### config.mk
export PLATFORM = asap7
export DESIGN_NAME = image_writer
export DESIGN_NICKNAME = d
export VERILOG_FILES = /design/src/rtl/image_pkg.sv /design/src/rtl/image_line_packer.sv /design/src/rtl/image_writer.sv
export SDC_FILE = /design/constraint.sdc
export NUM_CORES = 1
export LEC_CHECK = 0
export BUFFER_PORTS_ARGS = -buffer_cell BUFx2_ASAP7_75t_R
export CAP_MARGIN = 15
export CORE_MARGIN = 0.75
export CORE_UTILIZATION = 50
export CORNER = TC
export DETAILED_ROUTE_END_ITERATION = 16
export GPL_ROUTABILITY_DRIVEN = 0
export PLACE_DENSITY = 0.76
export SYNTH_ARGS = -nofsm -noshare
export SYNTH_HDL_FRONTEND = slang
export SYNTH_SLANG_ARGS = --single-unit
### constraint.sdc
# times in ps, capacitances in fF
create_clock -name CLK -period 250 [get_ports CLK]
set_clock_uncertainty 20 [all_clocks]
set_input_delay 37.5 -clock CLK [delete_from_list [all_inputs] [get_ports CLK]]
set_output_delay 37.5 -clock CLK [all_outputs]
set_load 2 [all_outputs]
### src/rtl/image_pkg.sv
// Shared image-store definitions: geometry defaults, display colours and
// the writer state encoding.
package image_pkg;

    localparam int DEF_REDUCED_PIXELS = 19;
    localparam int DEF_REDUCED_LINES  = 10;

    localparam logic [7:0] FG_COLOUR = 8'hE0;
    localparam logic [7:0] BG_COLOUR = 8'h07;

    typedef enum logic [2:0] {
        ST_IDLE    = 3'd0,
        ST_COLLECT = 3'd1,
        ST_WRITE   = 3'd2,
        ST_CHECK   = 3'd3,
        ST_DONE    = 3'd4
    } writer_state_t;

    function automatic int bytes_for(input int pixels);
        return (pixels + 7) / 8;
    endfunction

    function automatic int addr_bits(input int depth);
        return ($clog2(depth) < 1) ? 1 : $clog2(depth);
    endfunction

endpackage

### src/rtl/image_line_packer.sv
// Packs incoming pixel bytes into one line word; bits beyond the line
// width in the final byte are dropped.
module image_line_packer
    import image_pkg::*;
#(
    parameter int PIXELS = DEF_REDUCED_PIXELS,
    parameter int BYTES  = bytes_for(DEF_REDUCED_PIXELS)
) (
    input  logic              CLK,
    input  logic              RESET_N,
    input  logic              CE,
    input  logic              frame_start,
    input  logic              load,
    input  logic              clear,
    input  logic [7:0]        data,
    output logic [PIXELS-1:0] line_word,
    output logic              last_byte
);

    localparam int IDX_W = (BYTES < 2) ? 1 : $clog2(BYTES);

    logic [PIXELS-1:0] pack_q;
    logic [IDX_W-1:0]  idx_q;

    // Line word as it would look with the current byte merged in
    always_comb begin
        line_word = pack_q;
        for (int i = 0; i < PIXELS; i++) begin
            if (idx_q == IDX_W'(i / 8))
                line_word[i] = data[i % 8];
        end
    end

    assign last_byte = (idx_q == IDX_W'(BYTES - 1));

    always_ff @(posedge CLK or negedge RESET_N) begin
        if (!RESET_N) begin
            pack_q <= '0;
            idx_q  <= '0;
        end else if (CE) begin
            if (frame_start || clear) begin
                pack_q <= '0;
                idx_q  <= '0;
            end else if (load) begin
                pack_q <= line_word;
                idx_q  <= last_byte ? '0 : idx_q + 1'b1;
            end
        end
    end

endmodule

### src/rtl/image_writer.sv
// Byte-stream to line-memory loader for the 1bpp image store.
// Optional trailing XOR checksum byte: define IMAGE_WRITER_CHECKSUM_EN.
module image_writer
    import image_pkg::*;
#(
    parameter  int REDUCED_PIXELS = DEF_REDUCED_PIXELS,
    parameter  int REDUCED_LINES  = DEF_REDUCED_LINES,
    localparam int BYTES_PER_LINE = bytes_for(REDUCED_PIXELS),
    localparam int ADDR_W         = addr_bits(REDUCED_LINES)
) (
    input  logic                      CLK,
    input  logic                      RESET_N,
    input  logic                      CE,
    input  logic                      START,
    input  logic [7:0]                DATA_IN,
    input  logic                      VALID_IN,
    output logic                      READY_OUT,
    output logic                      WR_EN,
    output logic [ADDR_W-1:0]         WR_ADDR,
    output logic [REDUCED_PIXELS-1:0] WR_DATA,
    output logic                      BUSY,
    output logic                      FRAME_DONE,
    output logic                      FRAME_ERR
);

    writer_state_t             state_q;
    logic [ADDR_W-1:0]         line_q;
    logic [ADDR_W-1:0]         wr_addr_q;
    logic [REDUCED_PIXELS-1:0] wr_data_q;
    logic [REDUCED_PIXELS-1:0] line_word;
    logic                      last_byte;
    logic                      xfer;
    logic                      byte_xfer;
    logic                      start_ok;
    logic                      last_line;

`ifdef IMAGE_WRITER_CHECKSUM_EN
    logic [7:0] xor_q;
    logic       err_q;
`endif

    assign READY_OUT = CE && (state_q == ST_COLLECT
                           || state_q == ST_CHECK);
    assign xfer      = VALID_IN && READY_OUT;
    assign byte_xfer = xfer && (state_q == ST_COLLECT);
    assign start_ok  = CE && START && (state_q == ST_IDLE);
    assign last_line = (line_q == ADDR_W'(REDUCED_LINES - 1));

    assign WR_EN      = CE && (state_q == ST_WRITE);
    assign FRAME_DONE = CE && (state_q == ST_DONE);
    assign BUSY       = (state_q != ST_IDLE);
    assign WR_ADDR    = wr_addr_q;
    assign WR_DATA    = wr_data_q;

`ifdef IMAGE_WRITER_CHECKSUM_EN
    assign FRAME_ERR = err_q;
`else
    assign FRAME_ERR = 1'b0;
`endif

    image_line_packer #(
        .PIXELS(REDUCED_PIXELS),
        .BYTES (BYTES_PER_LINE)
    ) u_packer (
        .CLK        (CLK),
        .RESET_N    (RESET_N),
        .CE         (CE),
        .frame_start(start_ok),
        .load       (byte_xfer),
        .clear      (state_q == ST_WRITE),
        .data       (DATA_IN),
        .line_word  (line_word),
        .last_byte  (last_byte)
    );

    always_ff @(posedge CLK or negedge RESET_N) begin
        if (!RESET_N) begin
            state_q   <= ST_IDLE;
            line_q    <= '0;
            wr_addr_q <= '0;
            wr_data_q <= '0;
`ifdef IMAGE_WRITER_CHECKSUM_EN
            xor_q     <= '0;
            err_q     <= 1'b0;
`endif
        end else if (CE) begin
            unique case (state_q)
                ST_IDLE: begin
                    if (START) begin
                        state_q <= ST_COLLECT;
                        line_q  <= '0;
`ifdef IMAGE_WRITER_CHECKSUM_EN
                        xor_q   <= '0;
                        err_q   <= 1'b0;
`endif
                    end
                end
                ST_COLLECT: begin
                    if (byte_xfer) begin
`ifdef IMAGE_WRITER_CHECKSUM_EN
                        xor_q <= xor_q ^ DATA_IN;
`endif
                        // Capture the finished line so it stays on the bus
                        if (last_byte) begin
                            wr_data_q <= line_word;
                            wr_addr_q <= line_q;
                            state_q   <= ST_WRITE;
                        end
                    end
                end
                ST_WRITE: begin
                    if (last_line) begin
`ifdef IMAGE_WRITER_CHECKSUM_EN
                        state_q <= ST_CHECK;
`else
                        state_q <= ST_DONE;
`endif
                    end else begin
                        line_q  <= line_q + 1'b1;
                        state_q <= ST_COLLECT;
                    end
                end
`ifdef IMAGE_WRITER_CHECKSUM_EN
                ST_CHECK: begin
                    if (xfer) begin
                        err_q   <= (DATA_IN != xor_q);
                        state_q <= ST_DONE;
                    end
                end
`endif
                ST_DONE: begin
                    state_q <= ST_IDLE;
                end
                default: begin
                    state_q <= ST_IDLE;
                end
            endcase
        end
    end

endmodule

==> results of run 1 <==
==> metal layers <==
metal	GRT usage, %	wire [um]
M2	18.2	218
M3	18.3	327
M4	2.45	70
M5	2.56	18
M6	0	0
M7	0	0
==> report_power, final <==
part           total, uW  switching (uW)  internal (uW)
Sequential           358            32.0            326
Combinational        553             256            296
Clock                105            78.3           27.2
Total               1020             366            650
==> synthesized netlist by cell type, drive strengths merged (4+ instances only) <==
cell type  instances
OAI21              4
BUF               13
INV               51
AO32               9
AO21              29
OR4                4
OA21              20
AND3               6
DFFASRHQN         48
NAND2              6
AO22               9
==> per-stage QoR <==
| step | setup TNS (ps) | area [sq um] | hold slack [ps] |
|---|---|---|---|
| 2_1_floorplan | -0.706 | 36.1 | -3.66 |
| 3_3_place_gp | -76.6 | 42.0 | 38.3 |
| 3_5_place_dp | -103 | 42.0 | 38.8 |
| 4_1_cts | -1727 | 45.3 | 1.16 |
| 5_1_grt | -2225 | 46.1 | -4.65 |
| 6_report | -1844 | 46.1 | -6.27 |
==> how the worst min path moves through the flow <==
stage	start	end
global placement	WR_ADDR[3]$_DFFE_PN0P_	WR_ADDR[3]$_DFFE_PN0P_
CTS	DATA_IN[1]	WR_DATA[17]$_DFFE_PN0P_
floorplan	RESET_N	WR_ADDR[0]$_DFFE_PN0P_
finish	RESET_N	state_q[0]$_DFFE_PN0P_
global route	RESET_N	line_q[0]$_DFFE_PN0P_
detailed placement	WR_ADDR[3]$_DFFE_PN0P_	WR_ADDR[3]$_DFFE_PN0P_
==> flip-flops by register name, summed over array words and instances (netlist names) <==
name	count
u_packer.idx_q	2
WR_ADDR	4
u_packer.pack_q	16
state_q	3
line_q	4
WR_DATA	19
==> layout make-up <==
type,count,area (sq um),share of cell area (%)
clock buffers,5,0.365,0.791
clock inverters,3,0.467,1.01
inverters,51,2.27,4.93
multi-input cells,110,12.2,26.6
flip-flops and latches,48,18.2,39.5
well taps,60,1.75,3.80
tie cells,49,2.14,4.65
repair buffers,99,8.66,18.8
==> what timing repair did <==
action                                  in CTS  in global routing
endpoints found under the setup margin      37                 51
pin swaps                                    7                  7
setup buffers                                7                  5
gates cloned                                 1                  0
hold endpoints to repair                    69                  2
resized for setup                           13                  5
hold buffers                                19                  2
==> worst register-to-register path, stage delays in order (launching register included) <==
cell and delay (ps):
DFFASRHQNx1 69, BUFx6f 24, BUFx6f 18, BUFx6f 18
INVx4 7, AND5x2 48, BUFx3 35, AO21x1 20
OA21x2 21
==> kinds of logic (layout without fill, tap and decap cells) <==
family | count (synthesis) | count (layout)
buffers and inverters | 64 | 158
flip-flops | 48 | 48
AO/OA/AOI/OAI | 81 | 81
other | 2 | 49
AND/OR/NAND/NOR | 29 | 29
==> reports/results.tsv, run 1 <==
metric	value	unit
post-synthesis adder-cell area fraction	0	%
Seq/Total Area, Yosys	53.6	%
share of cells above drive strength 1	41.6	%
Placed Instances	383	
Max VDD drop	0.00623	V
CTS tree	done	
Core ar.	66.5	sq um
crit path kind	register to output pin	
chip width	9.74	um
Pwr Density	22000	mW/mm^2
Reg2Reg Setup Slack	-44	ps
Place WS	-14.9	ps
Num CTS Buffers	5	
Critical Path, Cell by Cell	BUFx3 > NAND2x2 > BUFx3 > NOR2x1 > BUFx3	
worst-path fanout max	5	
post-synthesis compound-gate area fraction	26.6	%
Cells after Synth	224	
endpoint class of the critical path	output pin	
f_max	3.38	GHz
Slowest Stage Delay on Critical Path	83	ps
max-slew violations	0	
most frequent cells in the layout	BUFx2 (61), INVx1 (50), DFFASRHQNx1 (48), TIEHIx1 (48), BUFx3 (31)	
DR iter-0 viols	59	
Clock Latency Late Sink	58	ps
Worst EP arrival	239	ps
largest net degree at the start of global routing	49	
# diodes	0	
slew at the pin closest to its max-slew limit	111	ps
xor/xnor share of the synthesized area	0	%
Std-Cell Rows	30	
Max-slew headroom	65.4	%
Simple-Gate Fraction of Synth Area	8.98	%
cell leakage power	0.0335	uW
Root Driver	BUFx2	
drt drc	0	
Primary FF master, synth	DFFASRHQNx1	
R2R Path End	WR_DATA[13]$_DFFE_PN0P_	
Setup crit end	READY_OUT	
largest area contributor in the netlist	DFFASRHQNx1	
Final Hold Fails	4	
startpoint types	register	
final setup fails	51	
Vias	2526	
Yosys top cell area share	53.6	%
clock sinks	48	
initial core utilization	51.1	%
total grt overflow	0	
Stages on worst setup path	5	
fillers	333	
Synth Warn #	1	
Port Buffers	39	
post-route minimum period	296	ps
unrepaired setup endpoints after global routing	true	
R2R depth	8	
synthesized area	33.9	sq um
post-synthesis register bit count	48	
CP startpoint	state_q[2]$_DFFE_PN0P_	
CP max-delay cell	DFFASRHQNx1	
final layout net count	377	
Total Wirelength	634	um
Avg Synthesized Cell Area	0.152	sq um
layout overhead on the synthesized area	35.8	%
vias in the first global route	2393	
post-route ant nets	0	
failing checks	hold timing, setup timing	
clk slew on worst S/H paths	47	ps
family with the most delay on the worst path	flip-flops	
top cells by area, synth	DFFASRHQNx1 (54%), AO21x1 (7.5%), INVx1 (6.4%)	
largest family of logic cells by synthesized area	compound AO/OA/AOI/OAI gates	
Die Span Y	9.74	um
Worst R2R Start	state_q[0]$_DFFE_PN0P_	
WP buf/inv	3	
Vias/cell	5.94	
outcome	complete, but fails checks	
Critical Path RT	193	ps
Total GRT Usage	8.54	%
final worst-path cycle share	118	%
asr flop ratio synth	100	%
Die Footprint	94.8	sq um
worst min path class	input port to asynchronous set/reset pin	
maxcap violations	0	
final worst slack	-46.1	ps
final cell count without fillers	425	
number of distinct library cells after synthesis	34	
global-route wire length before repair	1070	um
count of boundary I/O pins	41	
utilization after layout	69.3	%
Min Hold Slack	-6.27	ps
most common cell after layout, fill and taps aside	BUFx2	
CTS Buffer Depth	2	
H-tree depth	2	
DRT Pass-1 Iters	3	
CP dominant cell by count	BUFx3	
DR WL/cell	1.49	um
Design Power	1020	uW
detailed placer's ending HPWL	447	um
No activity file was read; power rests on OpenSTA's default activity.
==> inputs of run 2 (changes only) <==
SETUP_SLACK_MARGIN = 15.0   (was not set)
==> run 2 against run 1 <==
  * Flip-flop and latch count unchanged
  * Highest routed layer unchanged
  * Critical endpoint is now FRAME_DONE
  * The flow finishes with violations (setup timing)
  * Critical path type unchanged
  * Critical path depth unchanged
  * Largest cell class unchanged
  * Hold slack improved by 9.5 ps
  * First-iteration DRC count increased by 36%
  * Final cell count increased by 1.9%
==> reports/results.tsv, run 2 (synthesis gave the netlist of run 1 again) <==
metric	value	unit	change
Core ar.	66.5	sq um	unchanged
startpoint types	register		unchanged
Place WS	-9.68	ps	was -14.9 ps
layout overhead on the synthesized area	38.2	%	was 35.8%
Vias/cell	6.18		was 5.94
final worst slack	-48.4	ps	was -46.1 ps
drt drc	0		unchanged
Reg2Reg Setup Slack	-43	ps	was -44 ps
crit path kind	register to output pin		unchanged
Die Footprint	94.8	sq um	unchanged
# diodes	0		unchanged
post-route ant nets	0		unchanged
Worst EP arrival	241	ps	was 239 ps
DR iter-0 viols	80		was 59
count of boundary I/O pins	41		unchanged
Final Hold Fails	0		was 4
slew at the pin closest to its max-slew limit	101	ps	was 111 ps
unrepaired setup endpoints after global routing	true		unchanged
maxcap violations	0		unchanged
share of cells above drive strength 1	42.9	%	was 41.6%
Root Driver	BUFx2		unchanged
DRT Pass-1 Iters	2		was 3
most common cell after layout, fill and taps aside	BUFx2		unchanged
Total GRT Usage	8.96	%	was 8.54%
Max VDD drop	0.00545	V	was 0.00623 V
total grt overflow	0		unchanged
vias in the first global route	2597		was 2,393
Vias	2677		was 2,526
Total Wirelength	718	um	was 634 um
worst-path fanout max	3		was 5
Worst Hold Endpoint	WR_DATA[17]$_DFFE_PN0P_		
Cells on Worst Hold Path	4		
chip width	9.74	um	unchanged
outcome	complete, but fails checks		unchanged
Std-Cell Rows	30		unchanged
register area	18.2	sq um	unchanged
Pwr Density	21900	mW/mm^2	was 22,000 mW/mm^2
R2R Path End	WR_ADDR[0]$_DFFE_PN0P_		was WR_DATA[13]$_DFFE_PN0P_
H-tree depth	2		unchanged
endpoint class of the critical path	output pin		unchanged
most frequent cells in the layout	BUFx2 (64), DFFASRHQNx1 (48), TIEHIx1 (48), INVx1 (48), BUFx3 (34)		was BUFx2 (61), INVx1 (50), DFFASRHQNx1 (48), TIEHIx1 (48), BUFx3 (31)
f_max	3.35	GHz	was 3.38 GHz
fillers	322		was 333
Max-slew headroom	68.6	%	was 65.4%
final worst-path cycle share	119	%	was 118%
cell leakage power	0.0354	uW	was 0.0335 uW
final layout net count	385		was 377
largest net degree at the start of global routing	26		was 49
max FFs per register	19		unchanged
R2R depth	7		was 8
failing checks	setup timing		was hold timing, setup timing
hold_sp	DATA_IN[1]		
Die Span Y	9.74	um	unchanged
final setup fails	49		was 51
global-route wire length before repair	1130	um	was 1070 um
clock sinks	48		unchanged
Critical Path RT	193	ps	about the same
Port Buffers	39		unchanged
CTS Buffer Depth	2		unchanged
DR WL/cell	1.66	um	was 1.49 um
initial core utilization	51.1	%	unchanged
Num CTS Buffers	5		unchanged
utilization after layout	70.5	%	was 69.3%
CTS tree	done		unchanged
post-route minimum period	298	ps	was 296 ps
Design Power	1030	uW	was 1020 uW
Clock Latency Late Sink	57	ps	was 58 ps
area of the multi-input gates	12.6	sq um	was 12.2 sq um
worst min path class	input port to register		was input port to asynchronous set/reset pin
Worst R2R Start	state_q[0]$_DFFE_PN0P_		unchanged
max-slew violations	0		unchanged
detailed placer's ending HPWL	484	um	was 447 um
clk slew on worst S/H paths	43	ps	was 47 ps
## run 2: changes by cell type in the layout (fill, tap and decap cells not counted), sizes merged
cell and change:
BUF +8, CKINVDC -1, AND5 +1, INV -1, AND3 +1
## run 2: worst max-delay path by stage
stage                                       from                         endpoint  slack [ps]
final                     state_q[2]$_DFFE_PN0P_                       FRAME_DONE         -48
after global routing      state_q[2]$_DFFE_PN0P_                       FRAME_DONE         -59
after CTS                 state_q[2]$_DFFE_PN0P_                       FRAME_DONE         -50
after detailed placement  state_q[0]$_DFFE_PN0P_  u_packer.pack_q[10]$_DFFE_PN0P_         -10
after global placement    state_q[0]$_DFFE_PN0P_  u_packer.pack_q[11]$_DFFE_PN0P_          -6
after floorplan           state_q[0]$_DFFE_PN0P_  u_packer.pack_q[10]$_DFFE_PN0P_        -0.4
## run 2: per-stage QoR
step                      instance area (sq um)  setup TNS, ps  cells  hold WS (ps)
after floorplan                            36.1          -3.55    271         -3.66
after global placement                     41.9           -156    384          37.9
after detailed placement                   41.9           -268    384          38.9
after CTS                                  45.4          -1127    422         0.540
after global routing                       46.9          -1922    433         0.240
final                                      46.9          -1607    433          3.23
## run 2: layout make-up
type,instances,area share [%]
clock inverter,1,0.249
timing repair buffer,105,19.2
tie,49,4.57
inverter,51,4.91
sequential,48,38.8
clock buffer,7,1.59
tap,60,3.73
multi-input combinational,112,26.9
## run 2: layer usage
metal  vias to the layer above  routed length, um  GRT usage [%]
M1                        1003                  -              -
M2                        1459                245           18.7
M3                         184                387           20.2
M4                          31                 67           2.03
M5                           0                 17           2.29
M6                           0                  0              0
M7                           -                  0              0
## run 2: worst max-delay path, cell delays in order, from the launching register on
cell and delay [ps]:
DFFASRHQNx1 82, BUFx3 31, BUFx6f 18, INVx2 6
AND4x1 27, BUFx3 20
## run 2: repair_timing
action / CTS / global route
pin swaps: 11 / 8
setup buffers: 8 / 7
endpoints found under the setup margin: 50 / 52
cloned: 1 / 3
hold buffers: 21 / 2
endpoints found under the hold margin: 43 / 10
gates resized for setup: 11 / 12
## run 2: power by group
| part | leakage, uW | internal, uW | switching [uW] | total (uW) |
|---|---|---|---|---|
| Clock | 0.00104 | 53.5 | 73.6 | 127 |
| Sequential | 0.00754 | 326 | 34.9 | 361 |
| Combinational | 0.0269 | 281 | 260 | 541 |
| Total | 0.0354 | 661 | 368 | 1030 |
==> inputs of run 3 (changes only) <==
CTS_CLUSTER_SIZE = 24   (was not set)
PLACE_DENSITY = 0.73   (was 0.76)
clock period = 335 ps   (was 250 ps; I/O delays follow)
==> run 3 against run 2 <==
  * The run now ends clean
  * Hold slack better by 0.92 ps
  * Highest routed layer unchanged
  * Largest cell class unchanged
  * First-iteration DRC count down 25%
  * Critical path depth up 1
  * Die area unchanged
  * Final cell count down 10%
==> reports/results.tsv, run 3 (synthesis gave the netlist of run 1 again) <==
metric	value	unit	change
outcome	completed		was complete, but fails checks
cell leakage power	0.0275	uW	was 0.0354 uW
maxcap violations	0		unchanged
Final Hold Fails	0		unchanged
max FFs per register	19		unchanged
Worst R2R Start	state_q[2]$_DFFE_PN0P_		was state_q[0]$_DFFE_PN0P_
DR iter-0 viols	60		was 80
slew at the pin closest to its max-slew limit	210	ps	was 101 ps
Total Wirelength	616	um	was 718 um
final setup fails	0		was 49
final cell count without fillers	389		was 433
R2R Path End	WR_DATA[0]$_DFFE_PN0P_		was WR_ADDR[0]$_DFFE_PN0P_
final layout net count	341		was 385
Clock Latency Late Sink	58	ps	was 57 ps
CTS Buffer Depth	2		unchanged
Root Driver	BUFx2		unchanged
final worst-path cycle share	91.6	%	
layout overhead on the synthesized area	23.7	%	was 38.2%
post-route minimum period	307	ps	
chip width	9.74	um	unchanged
Std-Cell Rows	30		unchanged
# diodes	0		unchanged
clk slew on worst S/H paths	47	ps	was 43 ps
Placed Instances	363		was 384
detailed placer's ending HPWL	436	um	was 484 um
endpoint class of the critical path	register		was output pin
global-route wire length before repair	1020	um	was 1130 um
TNS Setup	0	ps	was -1607 ps
count of boundary I/O pins	41		unchanged
Slowest Stage Delay on Critical Path	80	ps	was 82 ps
drt drc	0		unchanged
post-route ant nets	0		unchanged
most frequent cells in the layout	BUFx2 (56), INVx1 (50), DFFASRHQNx1 (48), TIEHIx1 (48), AO21x1 (29)		was BUFx2 (64), DFFASRHQNx1 (48), TIEHIx1 (48), INVx1 (48), BUFx3 (34)
unrepaired setup endpoints after global routing	false		was true
share of cells above drive strength 1	34.7	%	was 42.9%
Die Span Y	9.74	um	unchanged
Cells on Worst Hold Path	3		was 4
DRT Pass-1 Iters	4		was 2
Die Footprint	94.8	sq um	unchanged
Max-slew headroom	34.2	%	was 68.6%
hold_sp	DATA_IN[1]		unchanged
Total GRT Usage	8.24	%	was 8.96%
Reg2Reg Setup Slack	28	ps	was -43 ps
CP dominant cell by count	BUFx3		unchanged
max-slew violations	0		unchanged
CTS tree	done		unchanged
Max VDD drop	0.00313	V	was 0.00545 V
crit path kind	register to register		was register to output pin
largest net degree at the start of global routing	49		was 26
family with the most delay on the worst path	buffers and inverters		was flip-flops
Pwr Density	16400	mW/mm^2	was 21,900 mW/mm^2
Worst EP arrival	328	ps	was 241 ps
worst min path class	input port to register		unchanged
clock sinks	48		unchanged
worst-path fanout max	16		was 3
f_max	3.26	GHz	
startpoint types	register		unchanged
total grt overflow	0		unchanged
Port Buffers	39		unchanged
most common cell after layout, fill and taps aside	BUFx2		unchanged
Num CTS Buffers	5		unchanged
CP max-delay cell	DFFASRHQNx1		unchanged
vias in the first global route	2235		was 2,597
Vias/cell	6.03		was 6.18
Place WS	36.3	ps	was -9.68 ps
Min Hold Slack	4.15	ps	was 3.23 ps
R2R depth	6		was 7
Core ar.	66.5	sq um	unchanged
final worst slack	28.3	ps	was -48.4 ps
H-tree depth	2		unchanged
DR WL/cell	1.58	um	was 1.66 um
WP buf/inv	3		was 4
initial core utilization	51.1	%	unchanged
Worst Hold Endpoint	u_packer.pack_q[9]$_DFFE_PN0P_		was WR_DATA[17]$_DFFE_PN0P_
Critical Path, Cell by Cell	BUFx3 > BUFx3 > AND5x2 > NAND2x1 > BUFx6f > OA21x2		was BUFx3 > BUFx6f > INVx2 > AND4x1 > BUFx3
Critical Path RT	356	ps	was 193 ps
Vias	2344		was 2,677
## run 3: changes by cell type in the layout (fill, tap and decap cells not counted), moves of 2 or more
cell | before | now
BUFx3 | 34 | 11
BUFx6f | 12 | 1
BUFx2 | 64 | 56
INVx1 | 48 | 50
INVx2 | 2 | 0
## run 3: metal layers
metal	GRT usage (%)	wire, um
M2	17.6	223
M3	17.5	316
M4	2.45	55
M5	2.43	20
M6	0	0
M7	0	0
## run 3: worst max-delay path by stage
stage / startpoint / endpoint / slack (ps) / depth (start not counted)
floorplan: state_q[0]$_DFFE_PN0P_ / u_packer.pack_q[10]$_DFFE_PN0P_ / 81 / 6
global placement: state_q[2]$_DFFE_PN0P_ / u_packer.pack_q[0]$_DFFE_PN0P_ / 37 / 4
detailed placement: state_q[2]$_DFFE_PN0P_ / u_packer.pack_q[1]$_DFFE_PN0P_ / 36 / 4
CTS: state_q[0]$_DFFE_PN0P_ / WR_EN / 19 / 4
global route: state_q[0]$_DFFE_PN0P_ / WR_EN / 19 / 4
finish: state_q[2]$_DFFE_PN0P_ / WR_DATA[0]$_DFFE_PN0P_ / 28 / 6
## run 3: tightest hold or removal path: stages
cell and delay [ps]:
BUFx2 15, BUFx2 20, AO22x2 21
## run 3: power by group
| group | leakage, uW | total [uW] | internal, uW | switching [uW] |
|---|---|---|---|---|
| logic | 0.0191 | 332 | 161 | 171 |
| registers | 0.00754 | 273 | 244 | 28.9 |
| clock network | 0.000784 | 85.3 | 28.6 | 56.7 |
| total | 0.0275 | 690 | 433 | 257 |
## run 3: stage by stage
stage,power (uW),utilization [%],instance area (sq um)
after floorplan,530,-,36.0
after global placement,601,60.0,39.9
after detailed placement,606,60.0,39.9
after CTS,690,62.8,41.7
after global routing,717,63.1,42.0
final,690,63.1,42.0
## run 3: cell type report
cell class	instances	area, sq um
Sequential cell	48	18.2
Tap cell	60	1.75
Timing Repair Buffer	63	4.83
Clock inverter	2	0.175
Clock buffer	6	0.539
Fill cell	390	24.5
Inverter	51	2.27
Multi-Input combinational cell	110	12.1
Tie cell	49	2.14
## run 3: repair_timing
item / CTS / global route
setup buffers: 5 / 1
hold buffers: 10 / 2
endpoints found under the setup margin: 3 / 1
gates resized for setup: 0 / 0
hold endpoints to repair: 17 / 2
